[src/rtl/grf_wb_scheduler_pkg.sv]
// Shared constants for the GRF writeback scheduler: register index width,
// the hardwired-zero register and the writer-source encoding.
package grf_wb_scheduler_pkg;

  localparam int unsigned REG_W    = 5;
  localparam int unsigned REG_ZERO = 0;
  localparam logic        SRC_PIPE = 1'b0;
  localparam logic        SRC_MD   = 1'b1;

endpackage

[src/rtl/grf_wb_skid.sv]
// One-entry holding buffer for an MD result that lost arbitration to the
// pipeline writeback, plus a saturating count of cycles it has waited.
module grf_wb_skid
  import grf_wb_scheduler_pkg::*;
#(
  parameter int unsigned AW           = REG_W,
  parameter int unsigned DATA_W       = 32,
  parameter int unsigned STARVE_LIMIT = 2
) (
  input  logic              clk,
  input  logic              reset,
  input  logic              load,
  input  logic              drain,
  input  logic [AW-1:0]     in_addr,
  input  logic [DATA_W-1:0] in_data,
  input  logic [DATA_W-1:0] in_pc,
  output logic              valid,
  output logic [AW-1:0]     addr,
  output logic [DATA_W-1:0] data,
  output logic [DATA_W-1:0] pc,
  output logic              starved
);

  localparam int unsigned CW = $clog2(STARVE_LIMIT + 1);

  logic [CW-1:0] wait_q;

  // Capture on load, empty on drain, otherwise count waiting cycles (saturating).
  always_ff @(posedge clk) begin
    if (reset) begin
      valid  <= 1'b0;
      addr   <= '0;
      data   <= '0;
      pc     <= '0;
      wait_q <= '0;
    end else if (load) begin
      valid  <= 1'b1;
      addr   <= in_addr;
      data   <= in_data;
      pc     <= in_pc;
      wait_q <= '0;
    end else if (drain) begin
      valid  <= 1'b0;
      wait_q <= '0;
    end else if (valid && (wait_q < CW'(STARVE_LIMIT))) begin
      wait_q <= wait_q + 1'b1;
    end
  end

  assign starved = valid && (wait_q >= CW'(STARVE_LIMIT));

endmodule

[src/rtl/grf_wb_scheduler.sv]
// GRF write-port scheduler: busy-bit scoreboard gating issue on RAW/WAW
// hazards, and a pipe > skid > MD arbiter feeding the registered write port.
module grf_wb_scheduler
  import grf_wb_scheduler_pkg::*;
#(
  parameter int unsigned DATA_W       = 32,
  parameter int unsigned NREG         = 32,
  parameter int unsigned STARVE_LIMIT = 2,
  localparam int unsigned AW          = $clog2(NREG)
) (
  input  logic              clk,
  input  logic              reset,
  input  logic              issue_valid,
  input  logic [AW-1:0]     issue_rs,
  input  logic [AW-1:0]     issue_rt,
  input  logic [AW-1:0]     issue_rd,
  input  logic              issue_src,
  output logic              issue_ready,
  input  logic              pipe_wb_valid,
  input  logic [AW-1:0]     pipe_wb_addr,
  input  logic [DATA_W-1:0] pipe_wb_data,
  input  logic [DATA_W-1:0] pipe_wb_pc,
  input  logic              md_wb_valid,
  output logic              md_wb_ready,
  input  logic [AW-1:0]     md_wb_addr,
  input  logic [DATA_W-1:0] md_wb_data,
  input  logic [DATA_W-1:0] md_wb_pc,
  output logic              grf_we,
  output logic [AW-1:0]     grf_a3,
  output logic [DATA_W-1:0] grf_wd,
  output logic [DATA_W-1:0] grf_pc,
  output logic              wb_err
);

  localparam logic [AW-1:0] Zero = AW'(REG_ZERO);

  logic [NREG-1:0]   busy_q, busy_d;
  logic              issue_acc, md_acc;
  logic              skid_valid, skid_starved, skid_load, skid_drain;
  logic [AW-1:0]     skid_addr;
  logic [DATA_W-1:0] skid_data, skid_pc;
  logic              win_valid, win_we;
  logic [AW-1:0]     win_addr;
  logic [DATA_W-1:0] win_data, win_pc;

  // Issue gate: RAW on either source, WAW on rd, and drain stall for pipe writers.
  always_comb begin
    issue_ready = 1'b1;
    if (busy_q[issue_rs] || busy_q[issue_rt]) issue_ready = 1'b0;
    if ((issue_rd != Zero) && busy_q[issue_rd]) issue_ready = 1'b0;
    if ((issue_src == SRC_PIPE) && (issue_rd != Zero) && skid_starved) issue_ready = 1'b0;
  end

  assign issue_acc = issue_valid && issue_ready;

  // Scoreboard update: commit clears first so a same-edge issue to that register wins.
  always_comb begin
    busy_d = busy_q;
    if (grf_we) busy_d[grf_a3] = 1'b0;
    if (issue_acc && (issue_rd != Zero)) busy_d[issue_rd] = 1'b1;
    busy_d[0] = 1'b0;
  end

  // Arbitration: pipe cannot be stalled, so a colliding MD result parks in the skid.
  always_comb begin
    md_wb_ready = !skid_valid;
    md_acc      = md_wb_valid && !skid_valid;
    skid_load   = 1'b0;
    skid_drain  = 1'b0;
    win_valid   = 1'b0;
    win_addr    = pipe_wb_addr;
    win_data    = pipe_wb_data;
    win_pc      = pipe_wb_pc;
    if (pipe_wb_valid) begin
      win_valid = 1'b1;
      skid_load = md_acc;
    end else if (skid_valid) begin
      win_valid  = 1'b1;
      skid_drain = 1'b1;
      win_addr   = skid_addr;
      win_data   = skid_data;
      win_pc     = skid_pc;
    end else if (md_acc) begin
      win_valid = 1'b1;
      win_addr  = md_wb_addr;
      win_data  = md_wb_data;
      win_pc    = md_wb_pc;
    end
    // Register 0 consumes the slot but never reaches the GRF.
    win_we = win_valid && (win_addr != Zero);
  end

  // Register the winner onto the GRF port; flag writes to registers with no outstanding writer.
  always_ff @(posedge clk) begin
    if (reset) begin
      busy_q <= '0;
      grf_we <= 1'b0;
      grf_a3 <= '0;
      grf_wd <= '0;
      grf_pc <= '0;
      wb_err <= 1'b0;
    end else begin
      busy_q <= busy_d;
      grf_we <= win_we;
      if (win_we) begin
        grf_a3 <= win_addr;
        grf_wd <= win_data;
        grf_pc <= win_pc;
        if (!busy_q[win_addr]) wb_err <= 1'b1;
      end
    end
  end

  grf_wb_skid #(
    .AW           (AW),
    .DATA_W       (DATA_W),
    .STARVE_LIMIT (STARVE_LIMIT)
  ) u_skid (
    .clk     (clk),
    .reset   (reset),
    .load    (skid_load),
    .drain   (skid_drain),
    .in_addr (md_wb_addr),
    .in_data (md_wb_data),
    .in_pc   (md_wb_pc),
    .valid   (skid_valid),
    .addr    (skid_addr),
    .data    (skid_data),
    .pc      (skid_pc),
    .starved (skid_starved)
  );

endmodule
[config.mk]
export PLATFORM = ihp-sg13g2
export DESIGN_NAME = grf_wb_scheduler
export DESIGN_NICKNAME = d
export VERILOG_FILES = /design/src/rtl/grf_wb_scheduler_pkg.sv /design/src/rtl/grf_wb_skid.sv /design/src/rtl/grf_wb_scheduler.sv
export SDC_FILE = /design/constraint.sdc
export NUM_CORES = 1
export LEC_CHECK = 0
export BUFFER_PORTS_ARGS = -buffer_cell sg13g2_buf_2
export CAP_MARGIN = 20
export CORE_MARGIN = 22
export CORE_UTILIZATION = 40
export CTS_BUF_LIST = sg13g2_buf_2
export CTS_CLUSTER_SIZE = 4
export DETAILED_ROUTE_END_ITERATION = 10
export GPL_ROUTABILITY_DRIVEN = 0
export PLACE_DENSITY_LB_ADDON = 0.1
export SYNTH_ARGS = -nofsm -noshare
export SYNTH_HDL_FRONTEND = slang
export SYNTH_SLANG_ARGS = --single-unit
export TNS_END_PERCENT = 50
[constraint.sdc]
create_clock -name clk -period 1.6 [get_ports clk]
set_input_delay 0 -clock clk [delete_from_list [all_inputs] [get_ports clk]]
set_output_delay 0 -clock clk [all_outputs]
set_load 0.05 [all_outputs]
# Word-level counts from Yosys, hierarchy flattened
# Cells that the tools add are included.
# op_classes
add_sub_neg	1
n_mux	34
order_cmp	9
reduce_logical	18
bitwise_logic	5
# ops
cell	n
32-bit two-way mux	8
32-bit AND	1
32-bit NOT	1
32-bit OR	1
5-bit by 6-bit < comparator with 1-bit output (second input constant)	5
1-bit binary-select mux with 5-bit select	4
1-bit two-way mux	17
5-bit two-way mux	3
1-bit logical AND	11
1-bit demux with 5-bit select	2
5-bit by 1-bit greater-or-equal comparator with 1-bit output (second input constant)	2
5-bit nonzero test	2
3-bit OR reduction	1
2-bit by 1-bit adder with 2-bit output (second input constant)	1
2-bit greater-or-equal comparator (second input constant)	1
2-bit < comparator (second input constant)	1
1-bit NOT	2
2-bit AND reduction	1
2-bit nonzero test	1
1-bit zero test	1
1-bit logical OR	1
# word_totals
in_bits	159
output_inout_bits	73
elab_cells	79
register_bits	175

# Logic depth before layout (Yosys ltp)
# Gate-level depths: netlist (run 1).
# depth
ltp_word	9
ltp_mapped	12
depth_no_buf	7

# By module
# From an unflattened synthesis (run 1), not the netlist that was laid out.
# hier_totals
hier_cells	1172
area_unflattened_um2	18851.7
# modules_own_cells
mod	area_per_inst_um2	seq_area_each_um2	n_inst	cells_per_inst
grf_wb_scheduler	12918.6	4996.9	1	859
grf_wb_skid	5933.1	3527.2	1	313

# Worst setup path after synthesis (run 1)
# OpenSTA, ideal clock, no wires.
# synth_timing
kind	register -> register
start	reg u_skid.valid
end	reg grf_a3[1]
setup_time_ns	0.125
arrival_time_ns	1.294
stages_incl_launch_ff	13
path_buffers	5
path_slack_ns	0.181
cell_sequence	dfrbpq_1 -> buf_8 -> nor2b_2 -> buf_8 -> a22oi_1 -> nand2_2 -> buf_8 -> nor4_2 -> a21o_2 -> buf_16 -> buf_16 -> nand2_2 -> a21oi_2
# synth_between
elab_chain_cells	7
elab_cells_between_ends	10
cone_classes	mux: 6; reduce/logical: 4
# synth_lines
item	line	text
from (decl)	grf_wb_skid.sv:17	output logic valid,
from (signal assigned)	grf_wb_skid.sv:31	valid <= 1'b0;
from (signal assigned)	grf_wb_skid.sv:37	valid <= 1'b1;
from (signal assigned)	grf_wb_skid.sv:43	valid <= 1'b0;
1-bit zero test	grf_wb_scheduler.sv:67	md_acc = md_wb_valid && !skid_valid;
1-bit logical AND	grf_wb_scheduler.sv:67	
5-bit two-way mux	grf_wb_scheduler.sv:83	end else if (md_acc) begin
5-bit two-way mux	grf_wb_scheduler.sv:77	end else if (skid_valid) begin
5-bit two-way mux	grf_wb_scheduler.sv:74	if (pipe_wb_valid) begin
5-bit nonzero test	grf_wb_scheduler.sv:90	win_we = win_valid && (win_addr != Zero);
1-bit logical AND	grf_wb_scheduler.sv:90	
to (signal assigned)	grf_wb_scheduler.sv:106	grf_a3 <= win_addr;
to (decl)	grf_wb_scheduler.sv:29	output logic [AW-1:0] grf_a3,
# Several ways; a longest one is shown, not always the timed one.
# A chain may end at the register's enable or synchronous reset.

# Final worst setup path (run 1)
# layout_timing
start	reg busy_q[19]
end	out issue_ready
# layout_between
elab_chain_cells	6
elab_cells_between_ends	11
cone_classes	mux: 9; reduce/logical: 2
# layout_lines
item	line	text
from (decl)	grf_wb_scheduler.sv:37	logic [NREG-1:0] busy_q, busy_d;
from (signal assigned)	grf_wb_scheduler.sv:103	busy_q <= busy_d;
1-bit binary-select mux with 5-bit select	grf_wb_scheduler.sv:49	if (busy_q[issue_rs] || busy_q[issue_rt]) issue_ready = 1'b0;
1-bit two-way mux (not written as such)	grf_wb_scheduler.sv:49	
1-bit logical OR	grf_wb_scheduler.sv:49	
1-bit two-way mux	grf_wb_scheduler.sv:49	
1-bit two-way mux *	grf_wb_scheduler.sv:50	if ((issue_rd != Zero) && busy_q[issue_rd]) issue_ready = 1'b0;
1-bit two-way mux *	grf_wb_scheduler.sv:51	if ((issue_src == SRC_PIPE) && (issue_rd != Zero) && skid_starved) issue_ready = 1'b0;
to (decl)	grf_wb_scheduler.sv:18	output logic issue_ready,
# Every way passes the cells marked *; elsewhere a longest branch is shown, timed or not. The select of a mux whose other input is x is not followed.

==> summary.md, run 1 <==
| Metric | Value |
|---|---|
| Status | `complete, but fails checks` |
| Violated checks | `max-fanout violations, negative setup slack` |
| Worst R2R Path Depth | `10` |
| # Taps | `0` |
| Worst slew pin tran | `0.333 ns` |
| Post-synthesis mux area share | `0.0571` |
| Slew Limit Fails | `0` |
| FMAX | `0.603 GHz` |
| Vias in the first global route | `11500` |
| Worst Slack Setup Final | `-0.0573 ns` |
| Hold Crit Depth | `5` |
| Flops & latches, synth | `174` |
| WL per Instance | `28.1 µm` |
| # setup viols final | `2` |
| CP arrival | `1.66 ns` |
| Hold Crit Class | `in2reg` |
| Worst-case vdd ir drop | `8080 µV` |
| Num CTS Buffers | `49` |
| Total negative slack | `-0.0671 ns` |
| Htree depth | `5` |
| Clock Pin Slew Worst Setup and Hold Paths | `0.09 ns` |
| DR iter-0 viols | `556` |
| Clock Tree Buf Depth | `3` |
| WS Path Type | `reg2out` |
| # nets final | `2087` |
| Post-Place Cell Area | `23300 µm²` |
| DIE AREA | `71200 µm²` |
| Share of post-route cells with drive strength above 1 | `0.291` |
| Complex-gate fraction of the synthesized area | `0.188` |
| Fin area | `26900 µm²` |
| Total GRT Usage | `0.0975` |
| Synthesis Warnings | `1` |
| Latest clock arrival within the worst-skew pair | `0.46 ns` |
| Hold Slack | `0.0808 ns` |
| Drt pass-1 iters | `6` |
| # DRC | `0` |
| CP Data Required Time | `1.60 ns` |
| First-pass GRT wire length | `81.1 mm` |
| Dpl hpwl | `41.8 mm` |
| Most common cell in the netlist | `nand2_1` |
| Global route overflow | `0` |
| IO buf count | `231` |
| Chip height | `267 µm` |
| Max-fanout violation count | `1` |
| Root Buffer | `buf_2` |
| Crit-path max FO | `4` |
| Xor/xnor share of the synthesized area | `0.000731` |
| Top cell type's share of synthesized area | `0.429` |
| CTS tree | `done` |
| Site Rows | `58` |
| Tcrit/Tclk final | `1.04` |
| Pleak | `1530 nW` |
| Die X | `267 µm` |
| Yosys cell types | `37` |
| Synthesized area | `19900 µm²` |
| Hold Violations, Final | `0` |
| Syn-to-layout area delta | `35.7%` |
| Pwr Total | `10.1 mW` |
| Mean Syn Cell Area | `16.1 µm²` |
| Core Area | `48800 µm²` |
| Min Tclk post-route | `1.66 ns` |
| Total Wirelength | `54.5 mm` |
| Critical path endpoint category | `primary output` |
| Simple-gate share of the synthesized area | `0.242` |
| # IOs | `232` |
| Largest net degree at the start of global routing | `17` |
| RSZ-0062 raised after global routing | `true` |
| Vias | `11100` |
| Initial Utilization | `0.407` |
| Antenna violations before repair | `0` |
| Top FF cell, synth | `dfrbpq_1` |
| Synth top cells by count | `nand2_1 (184), dfrbpq_1 (174), a22oi_1 (141)` |
| Avg Vias per Cell | `5.73` |
| Post-synthesis cell count | `1234` |
| Slew HR | `0.867` |
| Synth area leader | `dfrbpq_1` |
| Clock sink count | `174` |
| Main combinational cell family by area after synthesis | `simple AND/OR/NAND/NOR gates` |
| Final Skew | `0.0275 ns` |
| Pwr Density | `376 nW/µm²` |
| MaxCap Viol Count | `0` |
| N_diodes | `0` |
| ANT nets after route | `0` |
| Worst Setup Start Kind | `register` |
| Area contributors post-synth | `dfrbpq_1 (43%), a22oi_1 (7.7%), nand2_1 (6.7%)` |
| Seq/Total Area, Yosys | `0.429` |
## registers in the layout, indices dropped and copies added, names as in the netlist
register,count
u_skid.addr,5
grf_a3,5
grf_wd,32
u_skid.wait_q,2
busy_q,31
grf_we,1
grf_pc,32
wb_err,1
u_skid.data,32
u_skid.valid,1
u_skid.pc,32
## final timing paths
path / from / to / slack [ns]
worst min register to register: u_skid.data[7]$_SDFFE_PP0P_ / u_skid.data[7]$_SDFFE_PP0P_ / 0.31
worst max-delay path: busy_q[19]$_SDFF_PP0_ / issue_ready / -0.06
worst max register to register: busy_q[19]$_SDFF_PP0_ / busy_q[21]$_SDFF_PP0_ / -0.01
worst min-delay path: issue_rd[1] / busy_q[28]$_SDFF_PP0_ / 0.08
## per-stage QoR
| step | instances | worst slack, ns | utilization |
|---|---|---|---|
| 6_report | 1940 | -0.0573 | 0.552 |
| 5_1_grt | 1940 | -0.187 | 0.552 |
| 4_1_cts | 1907 | -0.0745 | 0.539 |
| 3_5_place_dp | 1696 | -0.000854 | 0.477 |
| 3_3_place_gp | 1696 | 0.0516 | 0.477 |
| 2_1_floorplan | 1407 | 0.181 | - |
## cells by family (layout without fill, tap and decap cells)
kind of cell	count (synthesis)	after routing
AND/OR/NAND/NOR	496	496
AO/OA/AOI/OAI	373	373
flip-flops	174	174
buffers and inverters	154	687
multiplexers	35	35
other	1	174
XOR/XNOR	1	1
## placed cells by master (no fill, tap or decap), drive strengths merged
| cell | Yosys | routed |
|---|---|---|
| a21o | 4 | 4 |
| a21oi | 84 | 84 |
| a221oi | 8 | 8 |
| a22oi | 141 | 141 |
| and2 | 8 | 8 |
| and3 | 3 | 3 |
| buf | 120 | 495 |
| dfrbpq | 174 | 174 |
| dlygate4sd3 | 0 | 144 |
| inv | 34 | 48 |
| mux2 | 10 | 10 |
| mux4 | 25 | 25 |
| nand2 | 190 | 190 |
| nand2b | 11 | 11 |
| nand3 | 13 | 13 |
| nand3b | 3 | 3 |
| nand4 | 4 | 4 |
| nor2 | 163 | 163 |
| nor2b | 26 | 26 |
| nor3 | 70 | 70 |
| nor4 | 4 | 4 |
| o21ai | 136 | 136 |
| or3 | 1 | 1 |
| tiehi | 1 | 174 |
| xnor2 | 1 | 1 |
## worst max-delay path, cell delays in order (launching register included)
cell and delay [ns]:
dfrbpq_1 0.24, mux4_1 0.21, mux2_1 0.14, o21ai_1 0.10
a21o_1 0.12, nand4_1 0.11, buf_4 0.12, buf_8 0.08
inv_8 0.02, buf_16 0.07
## metal layers
metal   track usage  wire, µm  vias to the layer above
Metal5            0         0                        -
Metal3        0.154     23700                      253
Metal1            -         -                     5713
Metal4     0.000302      1530                        0
Metal2        0.245     29300                     5149
## report_power, final
group	total [mW]	switching [mW]	internal, mW
sequential	6.24	0.112	6.13
combinational	2.11	1.17	0.937
clock	1.78	1.14	0.636
## area by class of cell
| class | instances | area [µm²] |
|---|---|---|
| clock buffer | 49 | 445 |
| clock inverter | 14 | 76.2 |
| fill | 2767 | 21900 |
| inverter | 34 | 205 |
| multi-input combinational | 905 | 9770 |
| sequential | 174 | 8560 |
| tie | 174 | 1260 |
| timing repair buffer | 590 | 6620 |
## timing repair
item	in CTS	in global routing
hold buffers	143	1
setup buffers	5	35
endpoints found under the hold margin	170	2
pin swaps	4	26
resized for setup	26	61
setup endpoints to repair	5	85
gates cloned	0	0
Note: power is estimated with default switching activity, not from simulation.
==> run 2, diff against run 1 <==
--- a/config.mk
+++ b/config.mk
@@ -5,11 +5,13 @@
 export SDC_FILE = /design/constraint.sdc
 export NUM_CORES = 1
 export LEC_CHECK = 0
+export ABC_AREA = 1
 export BUFFER_PORTS_ARGS = -buffer_cell sg13g2_buf_2
 export CAP_MARGIN = 20
 export CORE_MARGIN = 22
 export CORE_UTILIZATION = 40
 export CTS_BUF_LIST = sg13g2_buf_2
+export CTS_CLUSTER_DIAMETER = 120
 export CTS_CLUSTER_SIZE = 4
 export DETAILED_ROUTE_END_ITERATION = 10
 export GPL_ROUTABILITY_DRIVEN = 0
==> run 2 against run 1 <==
  * The flow finishes with violations (max-fanout violations)
  * Design area shrank 4.5%
  * Register-to-register slack gained 0.02 ns
  * First-iteration DRC count grew 22%
  * Area after synthesis shrank 8.3%
  * Core utilization grew 1.8 points
  * Worst setup slack gained 0.064 ns
  * Non-clock buffer count grew 12
  * Sequential power is essentially flat
  * Sequential cell count is the same
  * Combinational power shrank 12%
  * Fmax grew 4.0%
  * Die area shrank 7.0%
  * Critical path type is now reg2reg
  * Highest routed layer is now Metal5
==> summary.md, run 2 <==
| Metric | Value |
|---|---|
| Fin area | `25700 µm² (was 26900 µm²)` |
| Post-synthesis cell count | `1321 (was 1234)` |
| Synth top cells by count | `o21ai_1 (226), inv_1 (191), dfrbpq_1 (174) (was nand2_1 (184), dfrbpq_1 (174), a22oi_1 (141))` |
| Hold Slack | `0.0472 ns (was 0.0808 ns)` |
| Area contributors post-synth | `dfrbpq_1 (47%), o21ai_1 (11%), a21oi_1 (8.0%) (was dfrbpq_1 (43%), a22oi_1 (7.7%), nand2_1 (6.7%))` |
| Chip height | `257 µm (was 267 µm)` |
| Root Buffer | `buf_2 (unchanged)` |
| Top FF cell, synth | `dfrbpq_1 (unchanged)` |
| Share of post-route cells with drive strength above 1 | `0.210 (was 0.291)` |
| Worst R2R Path Depth | `14 (was 10)` |
| Clock Tree Buf Depth | `3 (unchanged)` |
| N_diodes | `0 (unchanged)` |
| Worst Setup Start Kind | `register (unchanged)` |
| Status | `complete, but fails checks (unchanged)` |
| Synthesis Warnings | `1 (unchanged)` |
| Avg Vias per Cell | `5.48 (was 5.73)` |
| Global route overflow | `0 (unchanged)` |
| Htree depth | `5 (unchanged)` |
| Vias | `11300 (was 11100)` |
| Yosys cell types | `24 (was 37)` |
| WS Path Type | `reg2reg (was reg2out)` |
| Flops & latches, synth | `174 (unchanged)` |
| Pwr Total | `9.87 mW (was 10.1 mW)` |
| Cell depth of the worst setup path | `14 (was 9)` |
| RSZ-0062 raised after global routing | `true (unchanged)` |
| # Taps | `0 (unchanged)` |
| Dpl hpwl | `41.2 mm (was 41.8 mm)` |
| Antenna violations before repair | `0 (unchanged)` |
| CTS tree | `done (unchanged)` |
| Hold Crit Start | `pipe_wb_addr[4] (was issue_rd[1])` |
| DR iter-0 viols | `681 (was 556)` |
| Proportion of power drawn by combinational gates | `0.189 (was 0.208)` |
| CP Data Required Time | `1.91 ns (was 1.60 ns)` |
| Commonest non-fill, non-tap cell in the layout | `buf_2 (unchanged)` |
| Synthesized area | `18200 µm² (was 19900 µm²)` |
| IO buf count | `231 (unchanged)` |
| FMAX | `0.628 GHz (was 0.603 GHz)` |
| Number of fill cells | `2623 (was 2767)` |
| Pleak | `1350 nW (was 1530 nW)` |
| Total GRT Usage | `0.105 (was 0.0975)` |
| Critical path cell sequence | `nor2_2 -> nor2_2 -> buf_2 -> nor2_2 -> a221oi_1 -> nor2_2 -> nand2_2 -> nand2_2 -> buf_2 -> nor2_2 -> inv_4 -> buf_8 -> buf_1 -> o21ai_1 (was mux4_1 -> mux2_1 -> o21ai_1 -> a21o_1 -> nand4_1 -> buf_4 -> buf_8 -> inv_8 -> buf_16)` |
| # setup viols final | `0 (was 2)` |
| Violated checks | `max-fanout violations (was max-fanout violations, negative setup slack)` |
| Seq/Total Area, Yosys | `0.468 (was 0.429)` |
| Largest delay share family, worst path | `simple AND/OR/NAND/NOR gates (was multiplexers)` |
| Most common cell in the netlist | `o21ai_1 (was nand2_1)` |
| Top cell type's share of synthesized area | `0.468 (was 0.429)` |
| Synth area leader | `dfrbpq_1 (unchanged)` |
| Clock sink count | `174 (unchanged)` |
| Syn-to-layout area delta | `41.3% (was 35.7%)` |
| Worst slew pin tran | `0.428 ns (was 0.333 ns)` |
| Critical path endpoint category | `register (was primary output)` |
| Internal Power | `7.57 mW (was 7.70 mW)` |
| Slowest stage cell on the critical path | `dfrbpq_2 (was dfrbpq_1)` |
| Reg power frac | `0.635 (was 0.616)` |
| Vias in the first global route | `11300 (was 11500)` |
| Min Tclk post-route | `1.59 ns (was 1.66 ns)` |
| Crit-path max FO | `4 (unchanged)` |
| Final Skew | `0.0195 ns (was 0.0275 ns)` |
| Most frequent cell on the critical path | `nor2_2` |
| Setup crit end | `grf_wd[2]$_SDFFE_PP0P_ (was issue_ready)` |
| Num CTS Buffers | `49 (unchanged)` |
| R2r endpoint | `grf_wd[2]$_SDFFE_PP0P_ (was busy_q[21]$_SDFF_PP0_)` |
| MaxCap Viol Count | `0 (unchanged)` |
| Clock Power Share | `0.176 (about the same)` |
| CP max stage delay | `0.23 ns (was 0.24 ns)` |
| Site Rows | `56 (was 58)` |
| Pwr Density | `384 nW/µm² (was 376 nW/µm²)` |
| Drt pass-1 iters | `4 (was 6)` |
| Post-Place Cell Area | `22000 µm² (was 23300 µm²)` |
| Worst-case vdd ir drop | `7760 µV (was 8080 µV)` |
| ANT nets after route | `0 (unchanged)` |
| Hold Crit Class | `in2reg (unchanged)` |
| # nets final | `2205 (was 2087)` |
| DIE AREA | `66200 µm² (was 71200 µm²)` |
| Slew Limit Fails | `0 (unchanged)` |
| First-pass GRT wire length | `79.5 mm (was 81.1 mm)` |
| Total Wirelength | `53.4 mm (was 54.5 mm)` |
| Hold Violations, Final | `0 (unchanged)` |
| # DRC | `0 (unchanged)` |
| Latest clock arrival within the worst-skew pair | `0.45 ns (was 0.46 ns)` |
| Sum of buffers and inverters on the critical path | `5 (was 4)` |
| R2R Path Start | `u_skid.valid$_SDFFE_PP0P_ (was busy_q[19]$_SDFF_PP0_)` |
| CP arrival | `1.91 ns (was 1.66 ns)` |
| Max-fanout violation count | `1 (unchanged)` |
| Slew HR | `0.829 (was 0.867)` |
| Clock Pin Slew Worst Setup and Hold Paths | `0.07 ns (was 0.09 ns)` |
| Tcrit/Tclk final | `0.996 (was 1.04)` |
| WL per Instance | `25.9 µm (was 28.1 µm)` |
| Switching pwr | `2.30 mW (was 2.43 mW)` |
| Initial Utilization | `0.404 (was 0.407)` |
| Worst Setup SP | `u_skid.valid$_SDFFE_PP0P_ (was busy_q[19]$_SDFF_PP0_)` |
| Mean Syn Cell Area | `13.8 µm² (was 16.1 µm²)` |
| Most frequent cells in the layout | `buf_2 (306), o21ai_1 (226), inv_1 (178), tiehi (174), buf_1 (172) (was buf_2 (302), nand2_1 (182), tiehi (174), buf_1 (162), dfrbpq_1 (156))` |
| Die X | `257 µm (was 267 µm)` |
| Internal reg-to-reg setup slack | `0.007 ns (was -0.01 ns)` |
| # IOs | `232 (unchanged)` |
| Core Area | `45100 µm² (was 48800 µm²)` |
| Largest net degree at the start of global routing | `17 (unchanged)` |
| Total negative slack | `0 ns (was -0.0671 ns)` |
| Switching Fraction | `0.233 (was 0.240)` |
run 2: cell types whose count changed after synthesis, sizes merged, moves of 10 or more:
cell,delta
nor3,-57
nand2b,+22
buf,-19
a22oi,-94
o21ai,+90
inv,+167
nand3,+135
nor2b,-19
nor2,-111
mux2,-10
nand2,-42
a21oi,+77
mux4,-25
run 2: area by class of cell:
class                      instances  area [µm²]  area share
timing repair buffer             602        6570       0.255
multi-input combinational        844        7590       0.295
clock buffer                      49         445      0.0173
sequential                       174        8570       0.333
clock inverter                    14        76.2     0.00296
tie                              174        1260      0.0491
inverter                         201        1210      0.0471
run 2: worst min path at each step:
stage,endpoint,cells after the start
2_1_floorplan,u_skid.valid$_SDFFE_PP0P_,2
3_3_place_gp,u_skid.pc[4]$_SDFFE_PP0P_,3
3_5_place_dp,u_skid.pc[10]$_SDFFE_PP0P_,3
4_1_cts,grf_a3[4]$_SDFFE_PP0P_,6
5_1_grt,grf_a3[1]$_SDFFE_PP0P_,6
6_report,grf_a3[4]$_SDFFE_PP0P_,6
run 2: power by group through the flow:
stage | Combinational (mW) | Clock (mW) | Sequential (mW)
2_1_floorplan | 0.714 | 0 | 6.62
3_3_place_gp | 1.52 | 0 | 6.38
3_5_place_dp | 1.53 | 0 | 6.38
4_1_cts | 1.77 | 1.76 | 6.27
5_1_grt | 2.02 | 1.97 | 6.27
6_report | 1.86 | 1.74 | 6.27
run 2: worst reg2reg max path: cells and delay by family (launching register included):
family	cells	stage delay, ns
AOI/OAI and AO/OA	2	0.25
DFF	1	0.23
and+or+nand+nor	7	0.52
buffers and inverters	5	0.45
run 2: through the flow:
step           utilization  worst slack [ns]  std cells
2_1_floorplan            -             0.180       1494
3_3_place_gp         0.488           -0.0361       1806
3_5_place_dp         0.488            -0.202       1809
4_1_cts              0.556           0.00872       2032
5_1_grt              0.570           -0.0639       2058
6_report             0.570           0.00679       2058
run 2: repair_timing:
action | CTS | global route
pin swaps | 3 | 28
resized for setup | 7 | 118
hold endpoints to repair | 167 | 0
endpoints found under the setup margin | 55 | 100
hold buffers | 149 | 0
setup buffers | 11 | 27
run 2: layer usage:
layer	vias up	wire length [µm]	global-route usage	share of wire
Metal1	5823	-	-	-
Metal2	5121	28900	0.271	0.54
Metal3	326	22200	0.157	0.42
Metal4	2	2230	0.00485	0.042
Metal5	-	4	0	0.000075
run 2: cell families (layout without fill, tap and decap cells):
kind of cell	after synthesis	count (layout)	synth area share
flip-flops	174	174	0.468
AND/OR/NAND/NOR	402	402	0.185
AO/OA/AOI/OAI	442	442	0.227
other	1	174	0.000399
buffers and inverters	302	866	0.120
==> run 3, diff against run 2 <==
--- a/config.mk
+++ b/config.mk
@@ -9,12 +9,13 @@
 export BUFFER_PORTS_ARGS = -buffer_cell sg13g2_buf_2
 export CAP_MARGIN = 20
 export CORE_MARGIN = 22
-export CORE_UTILIZATION = 40
+export CORE_UTILIZATION = 53
 export CTS_BUF_LIST = sg13g2_buf_2
 export CTS_CLUSTER_DIAMETER = 120
 export CTS_CLUSTER_SIZE = 4
 export DETAILED_ROUTE_END_ITERATION = 10
 export GPL_ROUTABILITY_DRIVEN = 0
+export GPL_TIMING_DRIVEN = 0
 export PLACE_DENSITY_LB_ADDON = 0.1
 export SYNTH_ARGS = -nofsm -noshare
 export SYNTH_HDL_FRONTEND = slang
==> run 3 against run 2 <==
  * The flow finishes with violations (max-fanout violations, negative setup slack)
  * Design area up 2.9%
  * Worst hold slack better by 0.025 ns
  * Cell count up 0.39%
  * Critical path depth up 1
  * Critical endpoint is now grf_wd[10]$_SDFFE_PP0P_
==> summary.md, run 3 (synthesis results as in run 2) <==
| Metric | Value |
|---|---|
| Core Area | `33500 µm² (was 45100 µm²)` |
| Avg Vias per Cell | `6.02 (was 5.48)` |
| Placed instance count | `1798 (was 1809)` |
| Num CTS Buffers | `49 (unchanged)` |
| Critical path cell sequence | `nor3_2 -> buf_8 -> nand2b_1 -> nand2_2 -> a21oi_2 -> buf_8 -> nor2_2 -> nand2_2 -> nand2_2 -> buf_8 -> inv_8 -> buf_16 -> buf_16 -> o21ai_1 -> a21oi_1 (was nor2_2 -> nor2_2 -> buf_2 -> nor2_2 -> a221oi_1 -> nor2_2 -> nand2_2 -> nand2_2 -> buf_2 -> nor2_2 -> inv_4 -> buf_8 -> buf_1 -> o21ai_1)` |
| Place WS | `-0.617 ns (was -0.202 ns)` |
| R2R Path Start | `u_skid.valid$_SDFFE_PP0P_ (unchanged)` |
| CP max stage delay | `0.23 ns (about the same)` |
| Vias | `12400 (was 11300)` |
| Dpl hpwl | `44.1 mm (was 41.2 mm)` |
| Hold Crit Start | `pipe_wb_addr[4] (unchanged)` |
| # setup viols final | `2 (was 0)` |
| WL per Instance | `29.7 µm (was 25.9 µm)` |
| Slowest stage cell on the critical path | `dfrbpq_2 (unchanged)` |
| Global route overflow | `0 (unchanged)` |
| N_diodes | `0 (unchanged)` |
| MaxCap Viol Count | `0 (unchanged)` |
| Clock Pin Slew Worst Setup and Hold Paths | `0.07 ns (about the same)` |
| Internal reg-to-reg setup slack | `-0.006 ns (was 0.007 ns)` |
| Hold Violations, Final | `0 (unchanged)` |
| Crit-path max FO | `8 (was 4)` |
| Most frequent cells in the layout | `buf_2 (302), o21ai_1 (226), inv_1 (178), tiehi (174), buf_1 (159) (was buf_2 (306), o21ai_1 (226), inv_1 (178), tiehi (174), buf_1 (172))` |
| Hold Crit Class | `in2reg (unchanged)` |
| Wl on Metal2 | `29.0 mm (was 28.9 mm)` |
| Violated checks | `max-fanout violations, negative setup slack (was max-fanout violations)` |
| # nets final | `2213 (was 2205)` |
| Sink of the worst hold path | `grf_a3[4]$_SDFFE_PP0P_ (unchanged)` |
| Vias in the first global route | `11800 (was 11300)` |
| Drt pass-1 iters | `7 (was 4)` |
| CP arrival | `1.91 ns (about the same)` |
| Final Skew | `0.0398 ns (was 0.0195 ns)` |
| CTS tree | `done (unchanged)` |
| Routed wl Metal4 | `6.95 mm (was 2.23 mm)` |
| # DRC | `0 (unchanged)` |
| Hold Slack | `0.0721 ns (was 0.0472 ns)` |
| Critical path endpoint category | `register (unchanged)` |
| Slew Limit Fails | `0 (unchanged)` |
| Tcrit/Tclk final | `1.00 (was 0.996)` |
| Worst Slack Setup Final | `-0.00643 ns (was 0.00679 ns)` |
| IO buf count | `220 (was 231)` |
| Number of fill cells | `1417 (was 2623)` |
| ANT nets after route | `0 (unchanged)` |
| CP Data Required Time | `1.91 ns (about the same)` |
| Total Wirelength | `61.4 mm (was 53.4 mm)` |
| Pwr Total | `10.1 mW (was 9.87 mW)` |
| Die X | `229 µm (was 257 µm)` |
| Total GRT Usage | `0.149 (was 0.105)` |
| Clock Tree Buf Depth | `3 (unchanged)` |
| # IOs | `232 (unchanged)` |
| Pleak | `652 nW (was 1350 nW)` |
| WS Path Type | `reg2reg (unchanged)` |
| Site Rows | `48 (was 56)` |
| FMAX | `0.622 GHz (was 0.628 GHz)` |
| Largest delay share family, worst path | `simple AND/OR/NAND/NOR gates (unchanged)` |
| Antenna violations before repair | `0 (unchanged)` |
| Commonest non-fill, non-tap cell in the layout | `buf_2 (unchanged)` |
| Latest clock arrival within the worst-skew pair | `0.48 ns (was 0.45 ns)` |
| RSZ-0062 raised after global routing | `true (unchanged)` |
| Initial Utilization | `0.543 (was 0.404)` |
| Metal3 wire len | `25.4 mm (was 22.2 mm)` |
| DR iter-0 viols | `1129 (was 681)` |
| Hold Crit Depth | `6 (unchanged)` |
| Status | `complete, but fails checks (unchanged)` |
| Core Util, Final | `0.789 (was 0.570)` |
| Max-fanout violation count | `1 (unchanged)` |
| Worst Setup Start Kind | `register (unchanged)` |
| Syn-to-layout area delta | `45.3% (was 41.3%)` |
| Worst-case vdd ir drop | `7510 µV (was 7760 µV)` |
| Chip height | `229 µm (was 257 µm)` |
| Clock sink count | `174 (unchanged)` |
| Min Tclk post-route | `1.61 ns (was 1.59 ns)` |
| First-pass GRT wire length | `87.7 mm (was 79.5 mm)` |
| Htree depth | `5 (unchanged)` |
| Worst slew pin tran | `0.429 ns (was 0.428 ns)` |
| Pwr Density | `382 nW/µm² (was 384 nW/µm²)` |
| # Taps | `0 (unchanged)` |
| Sum of buffers and inverters on the critical path | `6 (was 5)` |
| Final Instance Count excl. Fillers | `2066 (was 2058)` |
| DIE AREA | `52600 µm² (was 66200 µm²)` |
| R2r endpoint | `grf_wd[10]$_SDFFE_PP0P_ (was grf_wd[2]$_SDFFE_PP0P_)` |
| Slew HR | `0.829 (about the same)` |
| Largest net degree at the start of global routing | `17 (unchanged)` |
| Root Buffer | `buf_2 (unchanged)` |
| Share of post-route cells with drive strength above 1 | `0.226 (was 0.210)` |
| Worst R2R Path Depth | `15 (was 14)` |
-- run 3: cell count changes in the layout (fill, tap and decap cells not counted), sizes merged --
cell,delta
buf,+8
-- run 3: worst max-delay path by stage --
stage               depth (start not counted)                       from  slack, ns                      end
detailed placement                         16  u_skid.valid$_SDFFE_PP0P_      -0.62   grf_a3[0]$_SDFFE_PP0P_
CTS                                        18  u_skid.valid$_SDFFE_PP0P_      0.002   grf_a3[0]$_SDFFE_PP0P_
global route                               15  u_skid.valid$_SDFFE_PP0P_      -0.08  grf_wd[22]$_SDFFE_PP0P_
floorplan                                  15  u_skid.valid$_SDFFE_PP0P_       0.18   grf_pc[0]$_SDFFE_PP0P_
global placement                           13      busy_q[18]$_SDFF_PP0_      -0.05     busy_q[1]$_SDFF_PP0_
finish                                     15  u_skid.valid$_SDFFE_PP0P_     -0.006  grf_wd[10]$_SDFFE_PP0P_
-- run 3: routing by layer --
layer / part of all wire / GRT usage
Metal4: 0.11 / 0.0181
Metal3: 0.41 / 0.221
Metal2: 0.47 / 0.379
Metal5: 0.0011 / 0.000800
-- run 3: where the power goes --
part           total, mW  internal, mW  switching [mW]
combinational       2.09         0.871            1.22
clock               1.75         0.635            1.12
sequential          6.27          6.17          0.0970
-- run 3: through the flow --
stage / area, µm² / TNS (ns)
floorplan: 19500 / 0
global route: 26500 / -1.81
global placement: 21500 / -0.562
CTS: 25400 / 0
detailed placement: 22100 / -43.56
finish: 26500 / -0.0108
-- run 3: final cells by class --
cell class | count | area (µm²) | area share
multi-input combinational | 844 | 7620 | 0.288
sequential | 174 | 8570 | 0.324
inverter | 201 | 1230 | 0.0465
clock buffer | 49 | 445 | 0.0168
buffer | 99 | 1180 | 0.0446
timing repair buffer | 511 | 6070 | 0.229
clock inverter | 14 | 76.2 | 0.00288
tie | 174 | 1260 | 0.0477
-- run 3: worst reg2reg max path, stage by stage (launching register included) --
cell,delay (ns)
dfrbpq_2,0.23
nor3_2,0.12
buf_8,0.10
nand2b_1,0.08
nand2_2,0.06
a21oi_2,0.05
buf_8,0.10
nor2_2,0.08
nand2_2,0.07
nand2_2,0.08
buf_8,0.10
inv_8,0.04
buf_16,0.08
buf_16,0.07
o21ai_1,0.14
a21oi_1,0.07
-- run 3: what timing repair did --
action                                 CTS  global route
hold buffers                           148             1
setup buffers                           18            41
endpoints found under the hold margin  165             1
setup endpoints to repair              103           115
gates resized for setup                 54           146
pin swaps                                8            42
